**config.mk**
```make
export PLATFORM = ihp-sg13g2
export DESIGN_NAME = inst_fetch_unit
export DESIGN_NICKNAME = d
export VERILOG_FILES = /design/src/rtl/fetch_pkg.sv /design/src/rtl/fetch_fifo.sv /design/src/rtl/inst_fetch_unit.sv
export SDC_FILE = /design/constraint.sdc
export NUM_CORES = 1
export LEC_CHECK = 0
export ABC_AREA = 1
export BUFFER_PORTS_ARGS = -buffer_cell sg13g2_buf_4
export CAP_MARGIN = 20
export CORE_ASPECT_RATIO = 1.4
export CORE_MARGIN = 18
export CORE_UTILIZATION = 59
export CTS_BUF_LIST = sg13g2_buf_16
export DETAILED_ROUTE_END_ITERATION = 8
export HOLD_SLACK_MARGIN = 0.06
export MAX_ROUTING_LAYER = Metal4
export PLACE_DENSITY = 0.92
export SLEW_MARGIN = 20
export SYNTH_ARGS = -nofsm -noshare
export SYNTH_HDL_FRONTEND = slang
export SYNTH_SLANG_ARGS = --single-unit
```
**constraint.sdc**
```tcl
create_clock -name Clk_Core -period 1.5 [get_ports Clk_Core]
set_input_delay 0.15 -clock Clk_Core [delete_from_list [all_inputs] [get_ports Clk_Core]]
set_output_delay 0.15 -clock Clk_Core [all_outputs]
set_load 0.02 [all_outputs]
```
**src/rtl/fetch_pkg.sv**
```systemverilog
// -----------------------------------------------------------------------------
// fetch_pkg
// Shared types and constants for the instruction fetch unit.
//   fetch_entry_t : {pc, instr} pair, the 32-bit view of one buffered fetch
//   NOP_INSTR     : instruction presented on Instr while nothing is buffered
//   fetch_state_t : FETCH (normal issue) / FLUSH (draining stale responses)
// -----------------------------------------------------------------------------
package fetch_pkg;

  localparam logic [31:0] NOP_INSTR = 32'h0000_0013;

  typedef struct packed {
    logic [31:0] pc;
    logic [31:0] instr;
  } fetch_entry_t;

  typedef enum logic {
    FETCH = 1'b0,
    FLUSH = 1'b1
  } fetch_state_t;

endpackage

```
**src/rtl/fetch_fifo.sv**
```systemverilog
// -----------------------------------------------------------------------------
// fetch_fifo
// Small first-word-fall-through FIFO used both as the in-flight address queue
// and as the instruction buffer of inst_fetch_unit.
// Ports:
//   clk, rst_n  : clock, asynchronous active-low reset
//   clr         : synchronous clear (drops all entries, has priority over push)
//   push        : write push_data; accepted when not full, or full with pop
//   pop         : drop head entry (ignored when empty)
//   pop_data    : head entry (valid when !empty)
//   count       : occupancy 0..DEPTH
//   full, empty : occupancy flags
// DEPTH must be a power of two so the pointers wrap naturally.
// -----------------------------------------------------------------------------
module fetch_fifo #(
  parameter int DEPTH = 4,
  parameter int WIDTH = 64
) (
  input  logic                       clk,
  input  logic                       rst_n,
  input  logic                       clr,
  input  logic                       push,
  input  logic [WIDTH-1:0]           push_data,
  input  logic                       pop,
  output logic [WIDTH-1:0]           pop_data,
  output logic [$clog2(DEPTH):0]     count,
  output logic                       full,
  output logic                       empty
);

  localparam int AW = $clog2(DEPTH);
  localparam int CW = AW + 1;

  logic [WIDTH-1:0] mem_reg [DEPTH];
  logic [AW-1:0]    wr_ptr_reg;
  logic [AW-1:0]    rd_ptr_reg;
  logic [CW-1:0]    count_reg;
  logic             push_ok;
  logic             pop_ok;

  assign full     = (count_reg == CW'(DEPTH));
  assign empty    = (count_reg == '0);
  assign count    = count_reg;
  assign pop_data = mem_reg[rd_ptr_reg];

  // A pop frees the head slot in the same cycle, so a full FIFO can still
  // take a write when it is being read.
  assign pop_ok  = pop & ~empty;
  assign push_ok = push & (~full | pop_ok);

  always_ff @(posedge clk or negedge rst_n) begin
    if (!rst_n) begin
      wr_ptr_reg <= '0;
      rd_ptr_reg <= '0;
      count_reg  <= '0;
    end else if (clr) begin
      wr_ptr_reg <= '0;
      rd_ptr_reg <= '0;
      count_reg  <= '0;
    end else begin
      if (push_ok) wr_ptr_reg <= wr_ptr_reg + AW'(1);
      if (pop_ok)  rd_ptr_reg <= rd_ptr_reg + AW'(1);
      count_reg <= count_reg + CW'(push_ok) - CW'(pop_ok);
    end
  end

  // Storage has no reset; the head is only observed when count is non-zero.
  genvar gi;
  generate
    for (gi = 0; gi < DEPTH; gi++) begin : g_slot
      always_ff @(posedge clk) begin
        if (push_ok && !clr && (wr_ptr_reg == AW'(gi)))
          mem_reg[gi] <= push_data;
      end
    end
  endgenerate

endmodule

```
**src/rtl/inst_fetch_unit.sv**
```systemverilog
// -----------------------------------------------------------------------------
// inst_fetch_unit
// Decouples the program counter from instruction memory latency. Requests pass
// straight through to memory while credit is available; accepted addresses are
// queued and paired with in-order responses, then buffered for decode.
// Ports:
//   Clk_Core, Rst_Core_N            : clock, async active-low reset
//   Program_Count/_Valid/_Ready     : fetch request from the PC (stalls on !Ready)
//   Flush                           : redirect, discards buffered/in-flight work
//   Imem_Req_Valid/_Ready, Imem_Addr: memory request channel
//   Imem_Rsp_Valid, Imem_Rsp_Data   : in-order memory response, no backpressure
//   Instr_Valid/_Ready, Instr, Instr_PC : decode-side stream
//   Fetch_Misalign                  : sticky misaligned-PC flag
// Build option: define FETCH_MISALIGN_CHK_EN to enable misalignment checking;
// otherwise Program_Count[1:0] is not inspected and Fetch_Misalign is 0.
// -----------------------------------------------------------------------------
module inst_fetch_unit
  import fetch_pkg::*;
#(
  parameter int DWIDTH      = 32,
  parameter int FETCH_DEPTH = 4
) (
  input  logic              Clk_Core,
  input  logic              Rst_Core_N,
  input  logic [DWIDTH-1:0] Program_Count,
  input  logic              Program_Count_Valid,
  output logic              Program_Count_Ready,
  input  logic              Flush,
  output logic              Imem_Req_Valid,
  input  logic              Imem_Req_Ready,
  output logic [DWIDTH-1:0] Imem_Addr,
  input  logic              Imem_Rsp_Valid,
  input  logic [DWIDTH-1:0] Imem_Rsp_Data,
  output logic              Instr_Valid,
  input  logic              Instr_Ready,
  output logic [DWIDTH-1:0] Instr,
  output logic [DWIDTH-1:0] Instr_PC,
  output logic              Fetch_Misalign
);

  localparam int CW = $clog2(FETCH_DEPTH) + 1;

  fetch_state_t          state_reg;
  logic [CW-1:0]         outstanding;
  logic [CW-1:0]         outstanding_next;
  logic [CW-1:0]         fifo_count;
  logic                  credit;
  logic                  rsp_take;
  logic                  misalign_block;
  logic                  aq_empty;
  logic                  aq_full;
  logic                  iq_empty;
  logic                  iq_full;
  logic [DWIDTH-1:0]     aq_head;
  logic [2*DWIDTH-1:0]   iq_head;

  // Credit covers both in-flight and buffered entries, so every response is
  // guaranteed a slot in the instruction buffer.
  assign credit = ({1'b0, outstanding} + {1'b0, fifo_count}) < (CW+1)'(FETCH_DEPTH);

  assign Imem_Addr           = Program_Count;
  assign Imem_Req_Valid      = Program_Count_Valid & credit & (state_reg == FETCH)
                               & ~Flush & ~misalign_block;
  assign Program_Count_Ready = Imem_Req_Valid & Imem_Req_Ready;

  // Responses with nothing outstanding are stray and are not consumed.
  assign rsp_take         = Imem_Rsp_Valid & ~aq_empty;
  assign outstanding_next = outstanding - CW'(rsp_take);

  fetch_fifo #(
    .DEPTH (FETCH_DEPTH),
    .WIDTH (DWIDTH)
  ) u_addr_q (
    .clk       (Clk_Core),
    .rst_n     (Rst_Core_N),
    .clr       (1'b0),
    .push      (Program_Count_Ready),
    .push_data (Program_Count),
    .pop       (rsp_take),
    .pop_data  (aq_head),
    .count     (outstanding),
    .full      (aq_full),
    .empty     (aq_empty)
  );

  // Responses are buffered only in FETCH and not in the cycle of a redirect;
  // otherwise they belong to the discarded stream.
  fetch_fifo #(
    .DEPTH (FETCH_DEPTH),
    .WIDTH (2*DWIDTH)
  ) u_instr_q (
    .clk       (Clk_Core),
    .rst_n     (Rst_Core_N),
    .clr       (Flush),
    .push      (rsp_take & (state_reg == FETCH) & ~Flush),
    .push_data ({aq_head, Imem_Rsp_Data}),
    .pop       (Instr_Valid & Instr_Ready),
    .pop_data  (iq_head),
    .count     (fifo_count),
    .full      (iq_full),
    .empty     (iq_empty)
  );

  assign Instr_Valid = ~iq_empty;
  assign Instr       = iq_empty ? DWIDTH'(NOP_INSTR) : iq_head[DWIDTH-1:0];
  assign Instr_PC    = iq_empty ? '0 : iq_head[2*DWIDTH-1:DWIDTH];

  // FLUSH lasts until every pre-redirect request has been answered; the
  // decision uses the count after this cycle's response.
  always_ff @(posedge Clk_Core or negedge Rst_Core_N) begin
    if (!Rst_Core_N) begin
      state_reg <= FETCH;
    end else begin
      case (state_reg)
        FETCH: if (Flush && (outstanding_next != '0)) state_reg <= FLUSH;
        FLUSH: if (outstanding_next == '0)            state_reg <= FETCH;
        default:                                      state_reg <= FETCH;
      endcase
    end
  end

`ifdef FETCH_MISALIGN_CHK_EN
  logic misalign_hit;
  logic misalign_reg;

  assign misalign_hit   = Program_Count_Valid & (Program_Count[1:0] != 2'b00);
  assign misalign_block = misalign_hit | misalign_reg;
  assign Fetch_Misalign = misalign_reg;

  // Sticky until the redirect that replaces the faulting PC.
  always_ff @(posedge Clk_Core or negedge Rst_Core_N) begin
    if (!Rst_Core_N) begin
      misalign_reg <= 1'b0;
    end else if (Flush) begin
      misalign_reg <= 1'b0;
    end else if (misalign_hit && (state_reg == FETCH)) begin
      misalign_reg <= 1'b1;
    end
  end
`else
  assign misalign_block = 1'b0;
  assign Fetch_Misalign = 1'b0;
`endif

  logic unused_flags;
  assign unused_flags = &{1'b0, aq_full, iq_full};

endmodule

```
==> results.toml, run 1 <==
[cts]
path_clk_slew_ns = 0.03
clkLatencyLatePin_ns = 0.28
cts_buffers = 59
cts_num_sinks = 399
cts_tree = "built"
htree_levels = 3
cts_root_buf = "buf_16"
cts_buffer_depth = 3

[min_path]
hp-class = "input pin to register"
worstHoldStart = "Imem_Rsp_Data[29]"

[die]
pin_count = 171
fp.dieW_um = 241
die_y_um = 323
initial_core_util = 0.599
core_um2 = 58100
rows = 75
die_area_um2 = 78000
nWellTaps = 0

[cells_and_area]
final_common_cell = "dfrbpq_1"
drive_above_1_share = 0.193
diodes = 0
postLayoutCoreUtil = 0.765
nets = 2852
area_growth_pct = 27.8
fin_cells = 2786
largest_reg_flops = 256
mostFrequentLayoutCells = "395 x dfrbpq_1, 384 x tiehi, 312 x a21oi_1, 296 x o21ai_1, 213 x buf_4"
stdcell_area_um2 = 44500

[logic_synthesis]
avgSynthCellArea_um2 = 16.9
seq_area_frac_synth = 0.562
syn_inst = 2053
synth_top_area_cell = "dfrbpq_1"
syn-cell-area_um2 = 34800
synth-seq-cells = 399
synth_top_area_share = 0.562
synth_ff_type = "dfrbpq_1"
post_synth_num_cell_types = 29
synth.area.top_cells = "dfrbpq_1 56%, a21oi_1 9.3%, o21ai_1 7.7%"
ys_warn_count = 1

[place]
dp_hpwl_um = 53200
placed_cells = 2695
place.gp.congestion = 0.640
placed_cell_area_um2 = 40400
preCtsSetupSlack_ns = -0.0143
portBuffers = 169

[power_and_ir_drop]
vdd_ir_drop_max_uv = 13300
p_leak_nw = 1260
p_total_mw = 37.7
powerDensity_nw_per_um2 = 847

[global_route]
grt_pass1_wl_um = 115000
grt_max_degree = 9
track_usage = 0.170
overflow = 0
antenna_found_initial = 0
grt_pass1_vias = 16500

[worst_setup_path]
arrival_ns = 1.62
cp_max_fo = 8
critPathRequiredTime_ns = 1.60
crit_type = "register to register"
start_kind = "register"
r2r_start = "u_instr_q.count[2]"
startpoint = "u_instr_q.count[2]"
end_kind = "register"

[drt]
drcViolationCount = 0
highest_layer = "Metal4"
routedLengthmetal2_um = 41600
metal3_length_um = 29600
drt_iter0_drc = 1545
routedWlPerCell_um = 28.6
drtPass1Iterations = 5
avgViaCountPerCell = 6.26
vias = 17400
detail-route-antenna-nets = 0
drt_wl_total_um = 79700
metal4_length_um = 8520

[sta]
min_period_over_period = 1.01
drv_fanout = 0
clock-skew-final_ns = 0.00778
fmax_ghz = 0.658
worstMarginPinSlew_ns = 0.307
whs_ns = 0.0951
drv_slew = 0
setup-tns-final_ns = -0.0203
setup_ws_ns = -0.0203
hold_viol = 0
maxSlewHeadroom = 0.878
setup_viol = 1
rsz0062_at_grt = "yes"
fin_crit_ns = 1.52

[run_status]
status = "finished, violations left"
violations = "negative setup slack"

[run]
cap_violations = 0
## cells in the mapped netlist, drive strengths merged, types with 8 or more instances
library cell / count
inv: 179
nand3: 43
nand2: 279
buf: 186
nor3: 8
mux2: 64
a22oi: 32
dfrbpq: 399
nor2: 134
o21ai: 296
nand2b: 60
a21oi: 357
## timing repair
item	CTS	global route
setup buffers	1	15
endpoints found under the hold margin	21	1
gates resized for setup	53	122
pin swaps	1	22
endpoints found under the setup margin	96	279
hold buffers	8	1
## report_power, final
part           total, mW  switching (mW)  internal, mW
logic               7.92            4.70          3.22
registers           20.2            1.32          18.9
clock network       9.52            3.23          6.29
total               37.7            9.25          28.4
## path summary, 6_finish.rpt
path	endpoint	slack, ns	cells after the start
max in group asynchronous	u_instr_q.count[1]	0.74	3
worst min register to register	u_instr_q.mem_reg[0][27]	0.29	2
min in group asynchronous	u_addr_q.count[1]	0.47	2
worst max-delay path	u_addr_q.mem_reg[1][16]	-0.02	11
worst min-delay path	u_instr_q.mem_reg[3][29]	0.1	3
worst max register to register	u_addr_q.mem_reg[1][16]	-0.02	11
## cells by family after synthesis
family	after synthesis	share of synthesized area
AO/OA/AOI/OAI	688	0.182
XOR/XNOR	5	0.00209
buffers and inverters	365	0.0949
flip-flops	399	0.562
multiplexers	64	0.0334
other	2	0.000417
AND/OR/NAND/NOR	530	0.126
## layer usage
metal / vias up / track usage
Metal3: 1118 / 0.164
Metal4: 0 / 0.0119
Metal2: 8133 / 0.336
Metal1: 8192 / -
Metal5: - / -
## critical path: stages (launching register included)
cell,delay [ns]
dfrbpq_2,0.20
inv_2,0.05
nand3b_1,0.10
nor2_2,0.06
and2_2,0.12
nand2_2,0.12
inv_4,0.06
nand3_1,0.08
buf_4,0.13
buf_1,0.09
buf_4,0.11
o21ai_1,0.21
## cell type report
type	count	area, µm²
multi-input combinational	1287	12200
inverter	179	1000
sequential	399	19600
fill	2092	13600
timing repair buffer	470	5990
clock inverter	1	5.44
clock buffer	65	2950
tie	385	2790
Power figures use the tool's default switching activity.
==> run 2: changes to the inputs <==
- CORE_UTILIZATION: 59 -> 50
- PLACE_DENSITY: 0.92 -> 0.81
==> run 2 against run 1 <==
  * The run now ends clean
  * Total power down 1.3%
  * Flip-flop and latch count unchanged
  * Wire length down 14%
  * Non-clock buffer count up 3
  * Setup slack better by 0.068 ns
  * Critical path depth down 1
  * Via count down 8.5%
  * Worst hold slack better by 0.0062 ns
  * Maximum frequency up 4.7%
  * Combinational power down 3.7%
  * Die area up 16%
  * Utilization down 11 points
==> results.toml, run 2 (same netlist as run 1, synthesis figures left out) <==
[run_status]
status = "finished clean"

[place]
portBuffers = 169
preCtsSetupSlack_ns = -0.0888
place.gp.congestion = 0.623
dp_hpwl_um = 51900
placed_cells = 2698
placed_cell_area_um2 = 40700

[drt]
drtPass1Iterations = 5
routedWlPerCell_um = 24.4
metal4_length_um = 2970
metal3_length_um = 26500
drt_wl_total_um = 68200
avgViaCountPerCell = 5.72
detail-route-antenna-nets = 0
drcViolationCount = 0
routedLengthmetal2_um = 38700
vias = 16000
drt_iter0_drc = 866

[cells_and_area]
final_common_cell = "dfrbpq_1"
nets = 2855
diodes = 0
drive_above_1_share = 0.198
fin_cells = 2789
stdcell_area_um2 = 44900
fill_cells = 3139
mostFrequentLayoutCells = "395 x dfrbpq_1, 384 x tiehi, 299 x a21oi_1, 296 x o21ai_1, 217 x buf_4"
ff_latch_area_um2 = 19600
area_growth_pct = 29.0
multi_input_comb_area_um2 = 12300
largest_reg_flops = 256

[sta]
hold_viol = 0
drv_fanout = 0
rsz0062_at_grt = "yes"
worstMarginPinSlew_ns = 0.334
setup-tns-final_ns = 0
maxSlewHeadroom = 0.867
setup_viol = 0
fin_crit_ns = 1.45
clock-skew-final_ns = 0.00594
setup_ws_ns = 0.0472
fmax_ghz = 0.688
drv_slew = 0
min_period_over_period = 0.969

[die]
nWellTaps = 0
initial_core_util = 0.505
die_y_um = 348
core_um2 = 68900
rows = 82
fp.dieW_um = 259
die_area_um2 = 90100
pin_count = 171

[cts]
cts_num_sinks = 399
path_clk_slew_ns = 0.02
cts_buffers = 59
htree_levels = 3
cts_tree = "built"
clkLatencyLatePin_ns = 0.28
cts_root_buf = "buf_16"
cts_buffer_depth = 3

[global_route]
overflow = 0
grt_max_degree = 9
grt_pass1_vias = 16000
track_usage = 0.133
grt_pass1_wl_um = 105000
antenna_found_initial = 0

[power_and_ir_drop]
p_total_mw = 37.2
powerDensity_nw_per_um2 = 828
vdd_ir_drop_max_uv = 11300
p_leak_nw = 1870

[worst_setup_path]
crit_path_max_incr_delay_ns = 0.35
crit_chain = "dlygate4sd3_1 -> buf_4 -> inv_1 -> nand3_1 -> nand3_1 -> nor2_2 -> nand2_1 -> buf_4 -> buf_2 -> mux2_1"
arrival_ns = 1.61
start_kind = "input pin"
cp_num_cells = 10
critPathRequiredTime_ns = 1.66
cp_top_family = "buffers and inverters"
rr_worst_depth = 8
cp_num_buf_inv = 5
crit_type = "input pin to register"
slowest_stage = "dlygate4sd3_1"
cp_max_fo = 8
end_kind = "register"

[min_path]
hp-class = "input pin to register"
min_path_cells = 3

[run]
cap_violations = 0
## run 2: changes by cell type in the layout (fill, tap and decap cells not counted)
| cell | previous run | this run |
|---|---|---|
| buf_1 | 133 | 129 |
| a21oi_1 | 312 | 299 |
| buf_8 | 41 | 50 |
| buf_4 | 213 | 217 |
| nand2_1 | 200 | 199 |
| buf_16 | 69 | 72 |
| inv_8 | 0 | 1 |
| inv_2 | 2 | 1 |
| inv_4 | 4 | 3 |
| dlygate4sd3_1 | 9 | 14 |
| nand2_2 | 79 | 80 |
| a21oi_2 | 45 | 58 |
| inv_1 | 174 | 175 |
| buf_2 | 70 | 56 |
## run 2: worst paths after layout
| path | startpoint | endpoint | slack, ns |
|---|---|---|---|
| max | Instr_Ready | u_instr_q.mem_reg[0][43] | 0.05 |
| min | Imem_Rsp_Data[24] | u_instr_q.mem_reg[3][24] | 0.10 |
| max reg2reg | u_addr_q.count[0] | u_instr_q.mem_reg[0][43] | 0.09 |
| min reg2reg | u_instr_q.mem_reg[1][29] | u_instr_q.mem_reg[1][29] | 0.28 |
| max in group asynchronous | Rst_Core_N | u_addr_q.count[1] | 0.74 |
| min in group asynchronous | Rst_Core_N | u_instr_q.count[2] | 0.46 |
## run 2: layer usage
layer   up-vias  GRT usage  part of all wire
Metal1     8183          -                 -
Metal2     7306      0.259              0.57
Metal3      469      0.137              0.39
Metal4        0    0.00182             0.044
Metal5        -          -                 0
## run 2: what timing repair did
action | 4_1_cts | 5_1_grt
setup buffers | 3 | 8
endpoints found under the setup margin | 109 | 271
endpoints found under the hold margin | 32 | 0
cloned | 0 | 0
gates resized for setup | 37 | 124
hold buffers | 14 | 0
pin swaps | 3 | 22
## run 2: area by class of cell
class,instances,share of cell area
clock buffer,65,0.0657
clock inverter,1,0.000121
inverter,179,0.0224
multi-input combinational,1287,0.273
sequential,399,0.436
tie,385,0.0623
timing repair buffer,473,0.141
## run 2: worst register-to-register path, stage by stage, from the launching register on
cell      delay [ns]
dfrbpq_1        0.20
inv_1           0.07
a21oi_2         0.11
nand3_1         0.16
nor2_2          0.12
nand2_1         0.13
buf_4           0.16
buf_2           0.16
mux2_1          0.17
## run 2: power breakdown
group	switching (mW)	internal, mW
combinational	4.33	3.30
clock	3.15	6.29
sequential	1.17	18.9
## run 2: metrics by stage
stage	hold slack (ns)	util
global placement	0.275	0.591
finish	0.101	0.652
floorplan	0.247	-
global route	0.0630	0.652
CTS	0.0601	0.640
detailed placement	0.278	0.591
